## src/rtl/snake_game_ctrl_if.sv

```systemverilog
// Control/handshake bundle between the snake game-flow controller and the
// food, render and snake-body units.
interface snake_game_ctrl_if #(
    parameter int SCORE_W = 8
);
    // Requests are level signals: food_req/render_req stay high until the unit
    // answers with a one-cycle food_ack/render_done. move_en is a single-cycle step.
    // collided/food_eaten are only sampled while the controller is in CHECK.
    logic                start;
    logic                pause;
    logic [1:0]          dir_in;
    logic                food_ack;
    logic                render_done;
    logic                collided;
    logic                food_eaten;
    logic                clear;
    logic                board_rst;
    logic                food_req;
    logic                render_req;
    logic                move_en;
    logic                game_over;
    logic [1:0]          dir_out;
    logic [SCORE_W-1:0]  score;
    logic [3:0]          level;
    logic [3:0]          lives_left;
    logic [3:0]          state_out;

    modport master (
        input  start, pause, dir_in, food_ack, render_done, collided, food_eaten,
        output clear, board_rst, food_req, render_req, move_en, game_over,
               dir_out, score, level, lives_left, state_out
    );

    modport slave (
        output start, pause, dir_in, food_ack, render_done, collided, food_eaten,
        input  clear, board_rst, food_req, render_req, move_en, game_over,
               dir_out, score, level, lives_left, state_out
    );
endinterface

```

## src/rtl/snake_game_ctrl.sv

```systemverilog
// Snake game-flow controller: lives, saturating score, score-driven speed
// levels with an internal move timer, pause and a reversal-rejecting direction latch.
module snake_game_ctrl #(
    parameter int SCORE_W       = 8,
    parameter int LIVES         = 3,
    parameter int TICK_BASE     = 50,
    parameter int TICK_STEP     = 5,
    parameter int LEVEL_MAX     = 7,
    parameter int PTS_PER_LEVEL = 4
) (
    input logic               clk,
    input logic               rst,
    snake_game_ctrl_if.master bus
);
    localparam int TIMER_W = $clog2(TICK_BASE + 1);
    localparam int PTS_W   = $clog2(PTS_PER_LEVEL + 1);
    localparam logic [SCORE_W-1:0] SCORE_MAX = '1;

    typedef enum logic [3:0] {
        S_IDLE    = 4'd0,
        S_START   = 4'd1,
        S_GENFOOD = 4'd2,
        S_RENDER  = 4'd3,
        S_WAIT    = 4'd4,
        S_MOVE    = 4'd5,
        S_CHECK   = 4'd6,
        S_PAUSE   = 4'd7,
        S_OVER    = 4'd8
    } state_t;

    state_t               state_q;
    logic [SCORE_W-1:0]   score_q;
    logic [3:0]           level_q;
    logic [3:0]           lives_q;
    logic [PTS_W-1:0]     pts_q;
    logic [TIMER_W-1:0]   timer_q;
    logic [1:0]           dir_q;
    logic [1:0]           pend_q;

    logic [TIMER_W-1:0]   period_m1;
    logic                 capture_en;
    logic                 is_rev;
    logic [1:0]           pend_nxt;

    always_comb begin
        period_m1 = TIMER_W'(TICK_BASE - (int'(level_q) * TICK_STEP) - 1);
    end

    // A reversal keeps the vertical/horizontal axis but flips the sense.
    always_comb begin
        capture_en = (state_q != S_IDLE) && (state_q != S_PAUSE) && (state_q != S_OVER);
        is_rev     = (bus.dir_in[1] == dir_q[1]) && (bus.dir_in[0] != dir_q[0]);
        pend_nxt   = pend_q;
        if (capture_en && !is_rev) pend_nxt = bus.dir_in;
    end

    always_ff @(posedge clk) begin
        if (rst) begin
            state_q <= S_IDLE;
            score_q <= '0;
            level_q <= '0;
            lives_q <= 4'(LIVES);
            pts_q   <= '0;
            timer_q <= '0;
            dir_q   <= 2'b11;
            pend_q  <= 2'b11;
        end else begin
            pend_q <= pend_nxt;
            case (state_q)
                S_IDLE, S_OVER: begin
                    if (bus.start) begin
                        state_q <= S_START;
                        score_q <= '0;
                        level_q <= '0;
                        pts_q   <= '0;
                        lives_q <= 4'(LIVES);
                    end
                end
                S_START: begin
                    dir_q   <= 2'b11;
                    pend_q  <= 2'b11;
                    state_q <= S_GENFOOD;
                end
                S_GENFOOD: if (bus.food_ack) state_q <= S_RENDER;
                S_RENDER: begin
                    if (bus.render_done) begin
                        state_q <= S_WAIT;
                        timer_q <= '0;
                    end
                end
                S_WAIT: begin
                    if (bus.pause) begin
                        state_q <= S_PAUSE;
                    end else if (timer_q == period_m1) begin
                        // Commit the latched direction so dir_out is stable during move_en.
                        state_q <= S_MOVE;
                        dir_q   <= pend_nxt;
                    end else begin
                        timer_q <= timer_q + TIMER_W'(1);
                    end
                end
                S_PAUSE: if (bus.pause) state_q <= S_WAIT;
                S_MOVE:  state_q <= S_CHECK;
                S_CHECK: begin
                    if (bus.collided) begin
                        lives_q <= lives_q - 4'd1;
                        state_q <= (lives_q == 4'd1) ? S_OVER : S_START;
                    end else if (bus.food_eaten) begin
                        if (score_q != SCORE_MAX) score_q <= score_q + SCORE_W'(1);
                        if (pts_q == PTS_W'(PTS_PER_LEVEL - 1)) begin
                            pts_q <= '0;
                            if (level_q < 4'(LEVEL_MAX)) level_q <= level_q + 4'd1;
                        end else begin
                            pts_q <= pts_q + PTS_W'(1);
                        end
                        state_q <= S_GENFOOD;
                    end else begin
                        state_q <= S_RENDER;
                    end
                end
                default: state_q <= S_IDLE;
            endcase
        end
    end

    assign bus.clear      = (state_q == S_IDLE);
    assign bus.board_rst  = (state_q == S_START);
    assign bus.food_req   = (state_q == S_GENFOOD);
    assign bus.render_req = (state_q == S_RENDER);
    assign bus.move_en    = (state_q == S_MOVE);
    assign bus.game_over  = (state_q == S_OVER);
    assign bus.dir_out    = dir_q;
    assign bus.score      = score_q;
    assign bus.level      = level_q;
    assign bus.lives_left = lives_q;
    assign bus.state_out  = state_q;
endmodule

```

## src/flat_wrapper.sv

```systemverilog
// flat-port wrapper written by rule: the top's interface ports become plain ports
module snake_game_ctrl_flat 
#(
    parameter int SCORE_W       = 8,
    parameter int LIVES         = 3,
    parameter int TICK_BASE     = 50,
    parameter int TICK_STEP     = 5,
    parameter int LEVEL_MAX     = 7,
    parameter int PTS_PER_LEVEL = 4
)
  (clk, rst, bus_start, bus_pause, bus_dir_in, bus_food_ack, bus_render_done, bus_collided, bus_food_eaten, bus_clear, bus_board_rst, bus_food_req, bus_render_req, bus_move_en, bus_game_over, bus_dir_out, bus_score, bus_level, bus_lives_left, bus_state_out);
  snake_game_ctrl_if #(.SCORE_W(SCORE_W)) bus_i ();
  input logic clk;
  input logic rst;
  input wire logic [$bits(bus_i.start)-1:0] bus_start;
  input wire logic [$bits(bus_i.pause)-1:0] bus_pause;
  input wire logic [$bits(bus_i.dir_in)-1:0] bus_dir_in;
  input wire logic [$bits(bus_i.food_ack)-1:0] bus_food_ack;
  input wire logic [$bits(bus_i.render_done)-1:0] bus_render_done;
  input wire logic [$bits(bus_i.collided)-1:0] bus_collided;
  input wire logic [$bits(bus_i.food_eaten)-1:0] bus_food_eaten;
  output wire logic [$bits(bus_i.clear)-1:0] bus_clear;
  output wire logic [$bits(bus_i.board_rst)-1:0] bus_board_rst;
  output wire logic [$bits(bus_i.food_req)-1:0] bus_food_req;
  output wire logic [$bits(bus_i.render_req)-1:0] bus_render_req;
  output wire logic [$bits(bus_i.move_en)-1:0] bus_move_en;
  output wire logic [$bits(bus_i.game_over)-1:0] bus_game_over;
  output wire logic [$bits(bus_i.dir_out)-1:0] bus_dir_out;
  output wire logic [$bits(bus_i.score)-1:0] bus_score;
  output wire logic [$bits(bus_i.level)-1:0] bus_level;
  output wire logic [$bits(bus_i.lives_left)-1:0] bus_lives_left;
  output wire logic [$bits(bus_i.state_out)-1:0] bus_state_out;
  assign bus_i.start = bus_start;
  assign bus_i.pause = bus_pause;
  assign bus_i.dir_in = bus_dir_in;
  assign bus_i.food_ack = bus_food_ack;
  assign bus_i.render_done = bus_render_done;
  assign bus_i.collided = bus_collided;
  assign bus_i.food_eaten = bus_food_eaten;
  assign bus_clear = bus_i.clear;
  assign bus_board_rst = bus_i.board_rst;
  assign bus_food_req = bus_i.food_req;
  assign bus_render_req = bus_i.render_req;
  assign bus_move_en = bus_i.move_en;
  assign bus_game_over = bus_i.game_over;
  assign bus_dir_out = bus_i.dir_out;
  assign bus_score = bus_i.score;
  assign bus_level = bus_i.level;
  assign bus_lives_left = bus_i.lives_left;
  assign bus_state_out = bus_i.state_out;
  snake_game_ctrl #(.SCORE_W(SCORE_W), .LIVES(LIVES), .TICK_BASE(TICK_BASE), .TICK_STEP(TICK_STEP), .LEVEL_MAX(LEVEL_MAX), .PTS_PER_LEVEL(PTS_PER_LEVEL)) u_core (.clk(clk), .rst(rst), .bus(bus_i));
endmodule
```

## config.mk

```make
export PLATFORM = ihp-sg13g2
export DESIGN_NAME = snake_game_ctrl_flat
export DESIGN_NICKNAME = d
export VERILOG_FILES = /design/src/rtl/snake_game_ctrl_if.sv /design/src/rtl/snake_game_ctrl.sv /design/src/flat_wrapper.sv
export SDC_FILE = /design/constraint.sdc
export NUM_CORES = 1
export LEC_CHECK = 0
export ABC_AREA = 1
export BUFFER_PORTS_ARGS = -buffer_cell sg13g2_buf_2
export CORE_ASPECT_RATIO = 1.5
export CORE_MARGIN = 30
export CORE_UTILIZATION = 53
export CTS_BUF_LIST = sg13g2_buf_8
export DETAILED_ROUTE_END_ITERATION = 6
export PLACE_DENSITY = 0.8
export SYNTH_ARGS = -nofsm -noshare
export SYNTH_HDL_FRONTEND = slang
export SYNTH_SLANG_ARGS = --single-unit
export TNS_END_PERCENT = 50
```

## constraint.sdc

```tcl
create_clock -name clk -period 1.1 [get_ports clk]
set_input_delay 0.165 -clock clk [delete_from_list [all_inputs] [get_ports clk]]
set_output_delay 0.165 -clock clk [all_outputs]
set_load 0.005 [all_outputs]
```

Word-level counts from Yosys, hierarchy flattened
Index checks and enable logic that the tools add are counted.
{"block": "op_classes", "n_bitwise": 0, "mul": 1, "n_lt_le_gt_ge": 1, "mux": 37, "div_mod_pow": 0, "n_eq_ne": 30, "reduce_logical": 19, "shift": 0, "addsub": 7}
{"cell": "$mux 4", "n": 15}
{"cell": "$mux 8", "n": 4}
{"cell": "$pmux 4 s8", "n": 1}
{"cell": "$mux 6", "n": 3}
{"cell": "$ne 2x2->1 const B", "n": 9}
{"cell": "$eq 4x3->1 const B", "n": 4}
{"cell": "$pmux 4 s2", "n": 2}
{"cell": "$pmux 8 s2", "n": 1}
{"cell": "$mux 3", "n": 4}
{"cell": "$pmux 6 s2", "n": 1}
{"cell": "$reduce_and 5->1", "n": 2}
{"cell": "$add 8x1->8 const B", "n": 1}
{"cell": "$eq 4x1->1 const B", "n": 2}
{"cell": "$eq 4x2->1 const B", "n": 2}
{"cell": "$ne 2x1->1 const B", "n": 4}
{"cell": "$ne 8x8->1 const B", "n": 1}
{"cell": "$reduce_and 4->1", "n": 2}
{"cell": "$add 6x1->6 const B", "n": 1}
{"cell": "$eq 6x6->1", "n": 1}
{"cell": "$mul 4x3->6 const B", "n": 1}
{"cell": "$mux 2", "n": 3}
{"cell": "$pmux 3 s2", "n": 1}
{"cell": "$reduce_and 3->1", "n": 2}
{"cell": "$reduce_and 6->1", "n": 1}
{"cell": "other kinds (21)", "n": 27}
{"block": "totals", "n_memories": 0, "romBits": 0, "ff_bits": 33, "ramBits": 0, "input_bits": 10, "latch_bits": 0, "out_inout_bits": 28}

Longest topological paths before layout
Gate-level depths: netlist (run 1).
{"block": "depth", "ltp_word": 8, "depth_mapped": 15}

Worst setup path before layout (run 1)
Ideal clock, no wire load.
{"block": "synth_timing", "path_kind": "register to register", "start": "register u_core.state_q[2] (netlist: u_core.bus.state_out[2])", "end": "register u_core.timer_q[1]", "period_less_slack_ps": 1172, "arrival_time_ps": 1053, "slack_ps": -72, "setup_time_ps": 119, "path_stages_with_launch": 12, "required_time_ps": 981, "path_cell_list": "dfrbpq_1 > inv_4 > nor2_2 > inv_2 > nor3_2 > nor2_1 > nor3_2 > nand2_2 > nor2b_2 > nand2_2 > nand2_1 > nor2_2"}
{"block": "synth_between", "elab_chain_len": 3, "word_cells_on_any_way": 8, "cone_classes": "eq/ne (5); mux (1); reduce/logical (2)"}
{"element": "start, declared", "line_no": "snake_game_ctrl.sv:31", "rtl": "state_t state_q;"}
{"element": "start signal, assigned", "line_no": "snake_game_ctrl.sv:107", "rtl": "state_q <= (lives_q == 4'd1) ? S_OVER : S_START;"}
{"element": "$eq 4x3->1 / $eq 4x2->1 (equally long branches)", "line_no": "snake_game_ctrl.sv:69", "rtl": "case (state_q)"}
{"element": "$ne 2x2->1 (no line) / $reduce_bool 2->1 (equally long branches)"}
{"element": "$reduce_and 4->1 (no line)"}
{"element": "end signal, assigned", "line_no": "snake_game_ctrl.sv:99", "rtl": "timer_q <= timer_q + TIMER_W'(1);"}
{"element": "end, declared", "line_no": "snake_game_ctrl.sv:36", "rtl": "logic [TIMER_W-1:0] timer_q;"}
Parallel ways exist; a longest one is shown, timed or not.
A chain may end at the register's enable or synchronous reset.

Final worst setup path (run 1)
{"block": "layout_timing", "start": "register u_core.level_q[1] (netlist: u_core.bus.level[1])", "end": "register u_core.timer_q[5]"}
{"block": "layout_between", "elab_chain_len": 6}
{"element": "start, declared", "line_no": "snake_game_ctrl.sv:33", "rtl": "logic [3:0] level_q;"}
{"element": "start signal, assigned", "line_no": "snake_game_ctrl.sv:112", "rtl": "if (level_q < 4'(LEVEL_MAX)) level_q <= level_q + 4'd1;"}
{"element": "$mul 4x3->6", "line_no": "snake_game_ctrl.sv:46", "rtl": "period_m1 = TIMER_W'(TICK_BASE - (int'(level_q) * TICK_STEP) - 1);"}
{"element": "$sub 5x6->6", "line_no": "snake_game_ctrl.sv:46"}
{"element": "$sub 6x2->6", "line_no": "snake_game_ctrl.sv:46"}
{"element": "$eq 6x6->1", "line_no": "snake_game_ctrl.sv:94", "rtl": "end else if (timer_q == period_m1) begin"}
{"element": "$ne 2x2->1 (no line)"}
{"element": "$reduce_and 4->1 (no line)"}
Every way passes these cells.

==> key figures, run 1 <==
Yosys
  – Post-synth top cells: 46 x nand2_1, 35 x nor2_1, 33 x dfrbpq_1
  – Synth top area share: 42.9%
  – #FFs+latches synth: 33
  – Post-Synthesis Cells: 275
  – Leading area contributor after synthesis: dfrbpq_1
  – Cell with the most instances after synthesis: nand2_1
  – YS warnings: 1
  – Synth Flop Type: dfrbpq_1
  – Synthesized cell area: 3760 µm²
  – Sequential share of the synthesized area: 42.9%
  – Top post-synthesis cells by area: dfrbpq_1 43%, nand2_1 8.9%, nor2_1 6.7%
  – Yosys cell types: 30
  – Synth Area per Inst: 13.7 µm²

Die
  – Io pins: 38
  – TAP cells: 0
  – Die Wd: 129 µm
  – Core Region: 6960 µm²
  – Die extent in y: 163 µm
  – Standard-cell rows: 27
  – Initial Utilization: 54.1%
  – Die Area: 21000 µm²

Worst setup path
  – CP max FO: 8
  – Required time of the critical path: 1150 ps
  – Setup crit start kind: flip-flop
  – Worst reg2reg endpoint: u_core.timer_q[5]
  – Worst path slowest cell: dfrbpq_2
  – RR Startpoint: u_core.bus.level[1]
  – Max incr delay on CP: 230 ps
  – CP Cell Sequence: buf_2, xor2_1, nand2_1, nand3_1, nor2_2, nand3_1, nand2b_1, nand2_2, buf_1, nand2_2, a21oi_2
  – R2r setup slk: -240 ps
  – Path depth of the worst reg2reg path: 11
  – Critical path arrival: 1390 ps
  – Crit path capture type: flip-flop
  – CP Class: flip-flop to flip-flop

Timing
  – Worst-case clock skew: 3.76 ps
  – Max Clock Freq: 0.744 GHz
  – Max_slew headroom: 84.8%
  – Slew Viols, Final: 0
  – Setup WS post-layout: -244 ps
  – Final Hold Violating Endpoints: 0
  – Final worst path period share: 122%
  – Final hold slack: 228 ps
  – Final setup fails: 23
  – Worst slew pin tran: 382 ps
  – Max-fanout violation count: 0
  – RSZ-0062 raised after global routing: true
  – Post-layout min period: 1340 ps

Power
  – Power Density: 788 nW/µm²
  – Flop pwr share: 44.1%
  – Switch share: 28.7%
  – Clock Power Share: 23.6%
  – Peak supply drop: 19700 µV
  – Internal power: 3.01 mW
  – Total power: 4.22 mW
  – Sw power: 1.21 mW
  – Combinational power share: 32.3%
  – Leakage: 135 nW

Final layout
  – ANT cells: 0
  – Final Util: 76.9%
  – Final non-filler cell total: 436
  – Final #Nets: 441
  – Syn-to-layout area delta: 42.2%
  – Proportion of layout cells with a drive suffix above 1: 34.4%

Place
  – DP Worst Slack: -175 ps
  – GP Congestion: 0.502
  – Final HPWL DP: 6660 µm
  – # port buffers: 37
  – Placed Cells: 407

Run status
  – Failing checks: negative setup slack
  – Status: finished, violations left

Clock tree
  – # clock sinks: 33
  – Clk root buf: buf_8
  – Worst-Skew Late Latency: 170 ps
  – CTS tree: done
  – CTS H-tree depth: 3
  – Num CTS Buffers: 9
  – Clk pin slew, worst setup/hold paths: 30 ps
  – CTS max path bufs: 2

Global routing
  – Global-route wire length before repair: 13700 µm
  – GRT Total Usage: 6.01%
  – Largest net degree at the start of global routing: 9
  – Vias in the first global route: 2215
  – Antenna violations before repair: 0
  – Global route overflow: 0

Hold path
  – Hold crit path type: primary input to flip-flop
  – HP Start: bus_food_eaten
  – Hold Path Cell Cnt: 3
  – Worst Hold End: u_core.pts_q[0]

Route
  – Avg WL per Cell: 20.7 µm
  – 1st-iter DRT viols: 114
  – First-pass DRT Iterations: 4
  – Post-detailed-route count of antenna-violating nets: 0
  – Vias per cell: 5.24
  – Final wirelength: 9040 µm
  – Via Count: 2283
  – # DRC: 0

Run
  – Max-cap violations: 0
==> final cells by class <==
| type | instances | area (µm²) |
|---|---|---|
| clock inverter | 7 | 38.1 |
| tie | 33 | 240 |
| clock buffer | 9 | 212 |
| multi-input combinational | 199 | 2010 |
| sequential | 33 | 1630 |
| fill | 310 | 1600 |
| timing repair buffer | 116 | 963 |
| inverter | 39 | 259 |
==> cells in the final DEF (no fill, tap or decap), types with 6 or more instances in the layout <==
master    netlist  routed
dfrbpq_2        0       7
a21oi_2         1       7
nor2_2          8      18
buf_8           1      10
nor2b_1         8       6
nand2b_1        6       6
tiehi           1      33
nand2_2         8      23
buf_1           1      63
a21oi_1        18      12
inv_1          30      30
xnor2_1         6       6
dfrbpq_1       33      26
nor2_1         35      25
inv_2           5      11
buf_2           0      50
nor3_2          5      13
nand2_1        46      31
o21ai_1         9       9
nand3_1        18      18
==> cells by family after synthesis <==
kind of cell / count (synthesis) / share of synthesized area, %
compound gates: 32 / 8.19
xor+xnor: 11 / 4.24
buf+inv: 42 / 8.48
flops: 33 / 42.9
other cells: 1 / 0.193
simple gates: 156 / 36.0
==> worst max-delay path: cells and delay by family, from the launching register on <==
family	cells	cell delay, ps
AOI/OAI and AO/OA	1	60
xor gates and xnor gates	1	100
buffers and inverters	2	200
DFF	1	230
and+or+nand+nor	7	640
==> repair_timing <==
action                                  in CTS  in global routing
pin swaps                                   11                 17
endpoints found under the setup margin      27                 35
setup buffers                                7                  8
hold endpoints to repair                     0                  0
resized for setup                           28                 40
hold buffers                                 0                  0
==> sequential cells by signal (all words and copies together) (netlist names) <==
signal                 cells
u_core.bus.score           8
u_core.timer_q             6
u_core.bus.level           4
u_core.bus.lives_left      4
u_core.bus.state_out       4
u_core.pts_q               3
u_core.bus.dir_out         2
u_core.pend_q              2
==> how the worst max path moves through the flow <==
stage	slack [ps]	cells past startpoint	endpoint	start
2_1_floorplan	-30	13	u_core.timer_q[1]	u_core.bus.level[1]
3_3_place_gp	-120	10	u_core.timer_q[0]	u_core.bus.level[1]
3_5_place_dp	-180	12	u_core.bus.state_out[0]	u_core.bus.level[1]
4_1_cts	-180	10	u_core.timer_q[4]	u_core.bus.level[1]
5_1_grt	-310	11	u_core.timer_q[5]	u_core.bus.level[1]
6_report	-240	11	u_core.timer_q[5]	u_core.bus.level[1]
==> stage by stage <==
stage                     TNS (ps)  area (µm²)
final                        -3200        5350
after global placement       -1410        4750
after detailed placement     -2220        4750
after CTS                    -2290        5150
after global routing         -5210        5350
after floorplan               -126        4000
==> per-layer routing <==
layer,vias up,wire length (µm),track usage [%],part of all wire (%)
Metal5,-,0,0,0
Metal4,0,685,0.595,7.6
Metal3,103,2790,6.65,31
Metal2,988,5560,18.1,62
Metal1,1192,-,-,-
==> power by group through the flow <==
| stage | clock network (mW) | registers [mW] | logic, mW |
|---|---|---|---|
| finish | 0.994 | 1.86 | 1.36 |
| global route | 1.05 | 1.87 | 1.49 |
| CTS | 1.00 | 1.85 | 1.20 |
| detailed placement | 0 | 1.86 | 1.12 |
| global placement | 0 | 1.86 | 1.09 |
| floorplan | 0 | 1.87 | 0.627 |
Note: power is estimated with default switching activity, not from simulation.
==> run 2: changes to the inputs <==
--- a/config.mk
+++ b/config.mk
@@ -6,13 +6,12 @@
 export NUM_CORES = 1
 export LEC_CHECK = 0
 export ABC_AREA = 1
-export BUFFER_PORTS_ARGS = -buffer_cell sg13g2_buf_2
-export CORE_ASPECT_RATIO = 1.5
 export CORE_MARGIN = 30
-export CORE_UTILIZATION = 53
+export CORE_UTILIZATION = 58
 export CTS_BUF_LIST = sg13g2_buf_8
 export DETAILED_ROUTE_END_ITERATION = 6
-export PLACE_DENSITY = 0.8
+export DONT_BUFFER_PORTS = 1
+export PLACE_DENSITY = 0.79
 export SYNTH_ARGS = -nofsm -noshare
 export SYNTH_HDL_FRONTEND = slang
 export SYNTH_SLANG_ARGS = --single-unit
==> run 2 against run 1 <==
The flow still finishes with violations (negative setup slack); routed wire length down 2.7%; non-clock buffer count decreased by 23; core utilization is 3.9 points higher; clock power fell by 0.6%; fmax grew 7.8%; critical endpoint is now u_core.bus.level[0]; sequential power barely moved; die area is 6.0% lower; sequential cell count did not move.
==> key figures, run 2 (synthesized netlist as in run 1, its figures left out) <==
Worst setup path
  – Critical Path Most Common Cell: nor2_2
  – Path depth of the worst reg2reg path: 12 (+1)
  – Critical path arrival: 1280 ps (-110 ps)
  – CP max FO: 3 (-5)
  – WP depth: 12 (+1)
  – CP Cell Sequence: buf_8, nor2_2, buf_2, nand2_2, nor2_2, a21oi_2, buf_8, inv_8, nand2_2, nor2_2, nor2_1, nor3_1
  – Crit path capture type: flip-flop
  – Setup crit start kind: flip-flop
  – CP Class: flip-flop to flip-flop
  – R2r setup slk: -150 ps (+100 ps)
  – Worst path slowest cell: dfrbpq_2
  – Category of cells accounting for the largest share of critical-path delay: simple AND/OR/NAND/NOR gates
  – Max incr delay on CP: 190 ps (-40 ps)
  – WP buf/inv: 4 (+2)
  – Required time of the critical path: 1130 ps (-20 ps)

Clock tree
  – Clk root buf: buf_8
  – Hold_buf cts: 0 (unchanged)
  – CTS H-tree depth: 3 (unchanged)
  – CTS tree: done
  – CTS max path bufs: 2 (unchanged)
  – Num CTS Buffers: 9 (unchanged)
  – # clock sinks: 33 (unchanged)
  – Worst-Skew Late Latency: 170 ps (about the same)
  – Clk pin slew, worst setup/hold paths: 30 ps (about the same)

Final layout
  – Final #Nets: 418 (-5.2%)
  – Commonest non-fill, non-tap cell in the layout: buf_1
  – Max reg flops: 8 (unchanged)
  – Proportion of layout cells with a drive suffix above 1: 26.6% (-7.8 points)
  – Final non-filler cell total: 413 (-5.3%)
  – Final Util: 80.8% (+3.9 points)
  – Syn-to-layout area delta: 36.6%
  – ANT cells: 0 (unchanged)
  – Most frequent cells in the layout: 81 x buf_1, 33 x tiehi, 32 x nand2_1, 31 x inv_1, 26 x dfrbpq_1

Place
  – # port buffers: 0 (-100%)
  – Placed Cells: 376 (-7.6%)
  – DP Worst Slack: -171 ps (+4.38 ps)
  – GP Congestion: 0.522 (+3.9%)
  – Final HPWL DP: 6080 µm (-8.8%)

Die
  – Initial Utilization: 59.2% (+5.0 points)
  – Die extent in y: 141 µm (-14%)
  – TAP cells: 0 (unchanged)
  – Die Area: 19800 µm² (-6.0%)
  – Core Region: 6360 µm² (-8.5%)
  – Io pins: 38 (unchanged)
  – Standard-cell rows: 21 (-22%)
  – Die Wd: 141 µm (+9.1%)

Hold path
  – Hold crit path type: primary input to flip-flop
  – Hold Path Cell Cnt: 1 (-2)

Global routing
  – Antenna violations before repair: 0 (unchanged)
  – GRT Total Usage: 5.79% (-0.22 points)
  – Global route overflow: 0 (unchanged)
  – Global-route wire length before repair: 12800 µm (-7.1%)
  – Vias in the first global route: 2061 (-7.0%)
  – Largest net degree at the start of global routing: 15 (+6)

Power
  – Combinational power share: 32.3% (about the same)
  – Peak supply drop: 12100 µV (-39%)
  – Switch share: 28.5% (-0.16 points)
  – Clock Power Share: 23.6% (about the same)
  – Leakage: 106 nW (-21%)
  – Sw power: 1.19 mW (-1.3%)
  – Internal power: 2.99 mW (-0.55%)
  – Total power: 4.18 mW (-0.77%)
  – Flop pwr share: 44.1% (about the same)
  – Power Density: 813 nW/µm² (+3.3%)

Timing
  – Final Hold Violating Endpoints: 0 (unchanged)
  – Worst-case clock skew: 2.24 ps (-1.52 ps)
  – Final worst path period share: 113% (-8.8 points)
  – Setup WS post-layout: -147 ps (+96.8 ps)
  – Max_slew headroom: 85.8% (+0.99 points)
  – Final setup fails: 28 (+22%)
  – Slew Viols, Final: 0 (unchanged)
  – Max Clock Freq: 0.802 GHz (+7.8%)
  – Max-fanout violation count: 0 (unchanged)
  – Worst slew pin tran: 357 ps (-24.8 ps)
  – Post-layout min period: 1250 ps (-96.8 ps)
  – Final hold slack: 54.4 ps (-174 ps)
  – RSZ-0062 raised after global routing: true

Run status
  – Failing checks: negative setup slack
  – Status: finished, violations left

Route
  – Wire length on Metal3: 3390 µm (+21%)
  – Vias per cell: 5.25 (+0.25%)
  – DR WL Metal4: 574 µm (-16%)
  – Wl on Metal2: 4830 µm (-13%)
  – Avg WL per Cell: 21.3 µm (+2.7%)
  – 1st-iter DRT viols: 147 (+29%)
  – Via Count: 2168 (-5.0%)
  – First-pass DRT Iterations: 4 (unchanged)
  – # DRC: 0 (unchanged)
  – Final wirelength: 8790 µm (-2.7%)
  – Post-detailed-route count of antenna-violating nets: 0 (unchanged)
  – Max Used Layer: Metal4

Run
  – Max-cap violations: 0 (unchanged)
==> run 2: cell count changes in the layout (fill, tap and decap cells not counted), moves of 2 or more <==
cell / before / now
nor3_1: 5 / 7
buf_2: 50 / 8
buf_1: 63 / 81
nor2_2: 18 / 23
buf_8: 10 / 12
nor3_2: 13 / 11
nor2_1: 25 / 20
inv_2: 11 / 9
==> run 2: layout make-up <==
cell class                 count  area (µm²)
multi-input combinational    199        2010
sequential                    33        1630
fill                         277        1220
timing repair buffer          93         746
inverter                      39         269
tie                           33         240
clock buffer                   9         212
clock inverter                 7        38.1
==> run 2: final timing paths <==
check                               start                       to
setup reg to reg  u_core.bus.state_out[3]      u_core.bus.level[0]
hold reg to reg           u_core.pts_q[1]          u_core.pts_q[1]
setup / recovery  u_core.bus.state_out[3]      u_core.bus.level[0]
hold / removal                        rst  u_core.bus.state_out[2]
==> run 2: layer usage <==
layer | global-route usage [%] | vias up
Metal5 | 0 | -
Metal4 | 0.0927 | 0
Metal3 | 8.31 | 91
Metal2 | 15.6 | 932
Metal1 | - | 1145
==> run 2: power by group through the flow <==
stage / registers (mW) / logic, mW / clock network (mW)
floorplan: 1.87 / 0.627 / 0
global placement: 1.84 / 1.07 / 0
detailed placement: 1.85 / 1.08 / 0
CTS: 1.84 / 1.24 / 1.00
global route: 1.85 / 1.49 / 1.07
finish: 1.84 / 1.35 / 0.988
==> run 2: stage by stage <==
stage | TNS, ps | area [µm²]
after floorplan | -126 | 4000
after CTS | -1640 | 4970
after global placement | -1430 | 4460
final | -2900 | 5140
after detailed placement | -2140 | 4460
after global routing | -5410 | 5140
==> run 2: worst reg2reg max path, stage delays in order, from the launching register on <==
cell and delay, ps:
dfrbpq_2 190, buf_8 80, nor2_2 70, buf_2 100
nand2_2 60, nor2_2 70, a21oi_2 100, buf_8 110
inv_8 30, nand2_2 60, nor2_2 90, nor2_1 50
nor3_1 110
==> run 2: what timing repair did <==
action                                  4_1_cts  5_1_grt
gates resized for setup                      38       31
setup buffers                                15        7
endpoints found under the setup margin       34       35
endpoints found under the hold margin         0        0
cloned                                        0        0
pin swaps                                    18       17
==> run 3: changes to the inputs <==
--- a/config.mk
+++ b/config.mk
@@ -7,11 +7,10 @@
 export LEC_CHECK = 0
 export ABC_AREA = 1
 export CORE_MARGIN = 30
-export CORE_UTILIZATION = 58
-export CTS_BUF_LIST = sg13g2_buf_8
+export CORE_UTILIZATION = 57
 export DETAILED_ROUTE_END_ITERATION = 6
 export DONT_BUFFER_PORTS = 1
-export PLACE_DENSITY = 0.79
+export PLACE_DENSITY = 0.78
 export SYNTH_ARGS = -nofsm -noshare
 export SYNTH_HDL_FRONTEND = slang
 export SYNTH_SLANG_ARGS = --single-unit
==> run 3 against run 2 <==
The flow finishes with violations (max-fanout violations, negative setup slack); first-iteration DRC count fell by 29%; sequential cell count did not move; via count decreased by 4.6%; design area is 4.1% lower; clock-buffer cell count unchanged; critical path type unchanged; largest power group unchanged; setup slack got worse by 32 ps.
==> key figures, run 3 (synthesized netlist as in run 1, its figures left out) <==
Run status
  – Status: finished, violations left
  – Failing checks: max-fanout violations, negative setup slack

Place
  – Cell Area, Placed: 4420 µm² (-0.81%)
  – GP Congestion: 0.506 (-2.9%)
  – DP Worst Slack: -171 ps (+0.203 ps)
  – # port buffers: 0 (unchanged)
  – Final HPWL DP: 6000 µm (-1.2%)
  – Placed Cells: 370 (-1.6%)

Hold path
  – Hold crit path type: primary input to flip-flop

Final layout
  – Most frequent cells in the layout: 67 x buf_1, 37 x nand2_1, 33 x tiehi, 32 x inv_1, 26 x dfrbpq_1
  – Final #Nets: 406 (-2.9%)
  – Max reg flops: 8 (unchanged)
  – Multi-input gate area: 1980 µm² (-1.5%)
  – Proportion of layout cells with a drive suffix above 1: 25.4% (-1.2 points)
  – ANT cells: 0 (unchanged)
  – Fillcell total: 288 (+4.0%)
  – Final non-filler cell total: 401 (-2.9%)
  – Design Area, Final: 4930 µm² (-4.1%)
  – Final Util: 77.1% (-3.8 points)
  – Syn-to-layout area delta: 31.0%
  – Seq. cell area: 1630 µm² (unchanged)
  – Commonest non-fill, non-tap cell in the layout: buf_1

Worst setup path
  – CP Cell Sequence: xor2_1, nor2_1, nand3_1, nor2_2, nand3_1, nand2b_1, nand2_2, inv_4, nand2b_2, nand2_2, nor2_1
  – Required time of the critical path: 1200 ps (+70 ps)
  – Max incr delay on CP: 240 ps (+50 ps)
  – Category of cells accounting for the largest share of critical-path delay: simple AND/OR/NAND/NOR gates
  – CP Class: flip-flop to flip-flop
  – CP max FO: 8 (+5)
  – Crit path capture type: flip-flop
  – Setup crit start kind: flip-flop
  – Worst path slowest cell: dfrbpq_2
  – Critical path arrival: 1380 ps (+100 ps)
  – WP buf/inv: 1 (-3)

Route
  – Via Count: 2068 (-4.6%)
  – Final wirelength: 7840 µm (-11%)
  – Vias per cell: 5.16 (-1.8%)
  – First-pass DRT Iterations: 4 (unchanged)
  – # DRC: 0 (unchanged)
  – Avg WL per Cell: 19.6 µm (-8.1%)
  – Post-detailed-route count of antenna-violating nets: 0 (unchanged)
  – 1st-iter DRT viols: 105 (-29%)

Timing
  – Worst slew pin tran: 386 ps (+29.1 ps)
  – Final hold slack: 56.6 ps (+2.21 ps)
  – Max_slew headroom: 84.6% (-1.2 points)
  – Final Hold Violating Endpoints: 0 (unchanged)
  – Setup WS post-layout: -179 ps (-31.7 ps)
  – Max-fanout violation count: 1 (+1)
  – TNS Setup: -2470 ps (+437 ps)
  – Post-layout min period: 1280 ps (+31.7 ps)
  – Worst-case clock skew: 3.05 ps (+0.814 ps)
  – Slew Viols, Final: 0 (unchanged)
  – Final worst path period share: 116% (+2.9 points)
  – Final setup fails: 25 (-11%)
  – RSZ-0062 raised after global routing: true
  – Max Clock Freq: 0.782 GHz (-2.5%)

Global routing
  – Global route overflow: 0 (unchanged)
  – Antenna violations before repair: 0 (unchanged)
  – Vias in the first global route: 2001 (-2.9%)
  – Largest net degree at the start of global routing: 15 (unchanged)
  – GRT Total Usage: 5.19% (-0.60 points)
  – Global-route wire length before repair: 11700 µm (-8.5%)

Clock tree
  – CTS tree: done
  – # clock sinks: 33 (unchanged)
  – Clk pin slew, worst setup/hold paths: 40 ps (about the same)
  – CTS H-tree depth: 3 (unchanged)
  – Clk root buf: buf_4
  – Worst-Skew Late Latency: 220 ps (+50 ps)
  – Num CTS Buffers: 9 (unchanged)
  – CTS max path bufs: 2 (unchanged)

Power
  – Power Density: 758 nW/µm² (-6.8%)
  – Total power: 3.74 mW (-11%)
  – Peak supply drop: 6210 µV (-49%)
  – Leakage: 119 nW (+12%)

Die
  – Die extent in y: 141 µm (+0.50%)
  – Io pins: 38 (unchanged)
  – Die Wd: 141 µm (+0.50%)
  – TAP cells: 0 (unchanged)
  – Die Area: 20000 µm² (+1.0%)
  – Standard-cell rows: 21 (unchanged)
  – Core Region: 6400 µm² (+0.60%)
  – Initial Utilization: 58.8% (-0.35 points)

Run
  – Max-cap violations: 0 (unchanged)
[run 3: cell count changes in the layout (fill, tap and decap cells not counted), sizes merged]
cell | before | now
buf | 102 | 89
dlygate4sd3 | 0 | 1
[run 3: final timing paths]
kind / start / end / slack [ps] / depth (start not counted)
max: u_core.bus.level[1] / u_core.timer_q[3] / -180 / 11
min: rst / u_core.bus.lives_left[1] / 60 / 2
max reg2reg: u_core.bus.level[1] / u_core.timer_q[3] / -180 / 11
min reg2reg: u_core.pts_q[2] / u_core.pts_q[2] / 290 / 1
[run 3: power by group]
group          internal, mW  switching [mW]  total (mW)
logic                 0.551           0.723        1.27
clock network         0.319           0.307       0.626
registers              1.77          0.0653        1.84
total                  2.64            1.10        3.74
[run 3: layout make-up]
class	instances	share of cell area, %
Clock buffer	9	2.65
Sequential cell	33	33.0
Timing Repair Buffer	81	13.4
Multi-Input combinational cell	199	40.1
Clock inverter	7	0.772
Inverter	39	5.19
Tie cell	33	4.85
[run 3: layer usage]
metal	track usage, %	up-vias	routed length (µm)
Metal1	-	1129	-
Metal5	0	-	0
Metal4	0.0686	0	244
Metal3	8.47	37	3470
Metal2	12.7	902	4130
[run 3: timing repair]
action | in CTS | in global routing
gates resized for setup | 29 | 30
endpoints found under the setup margin | 33 | 35
hold buffers | 0 | 1
endpoints found under the hold margin | 0 | 9
setup buffers | 5 | 9
pin swaps | 16 | 18
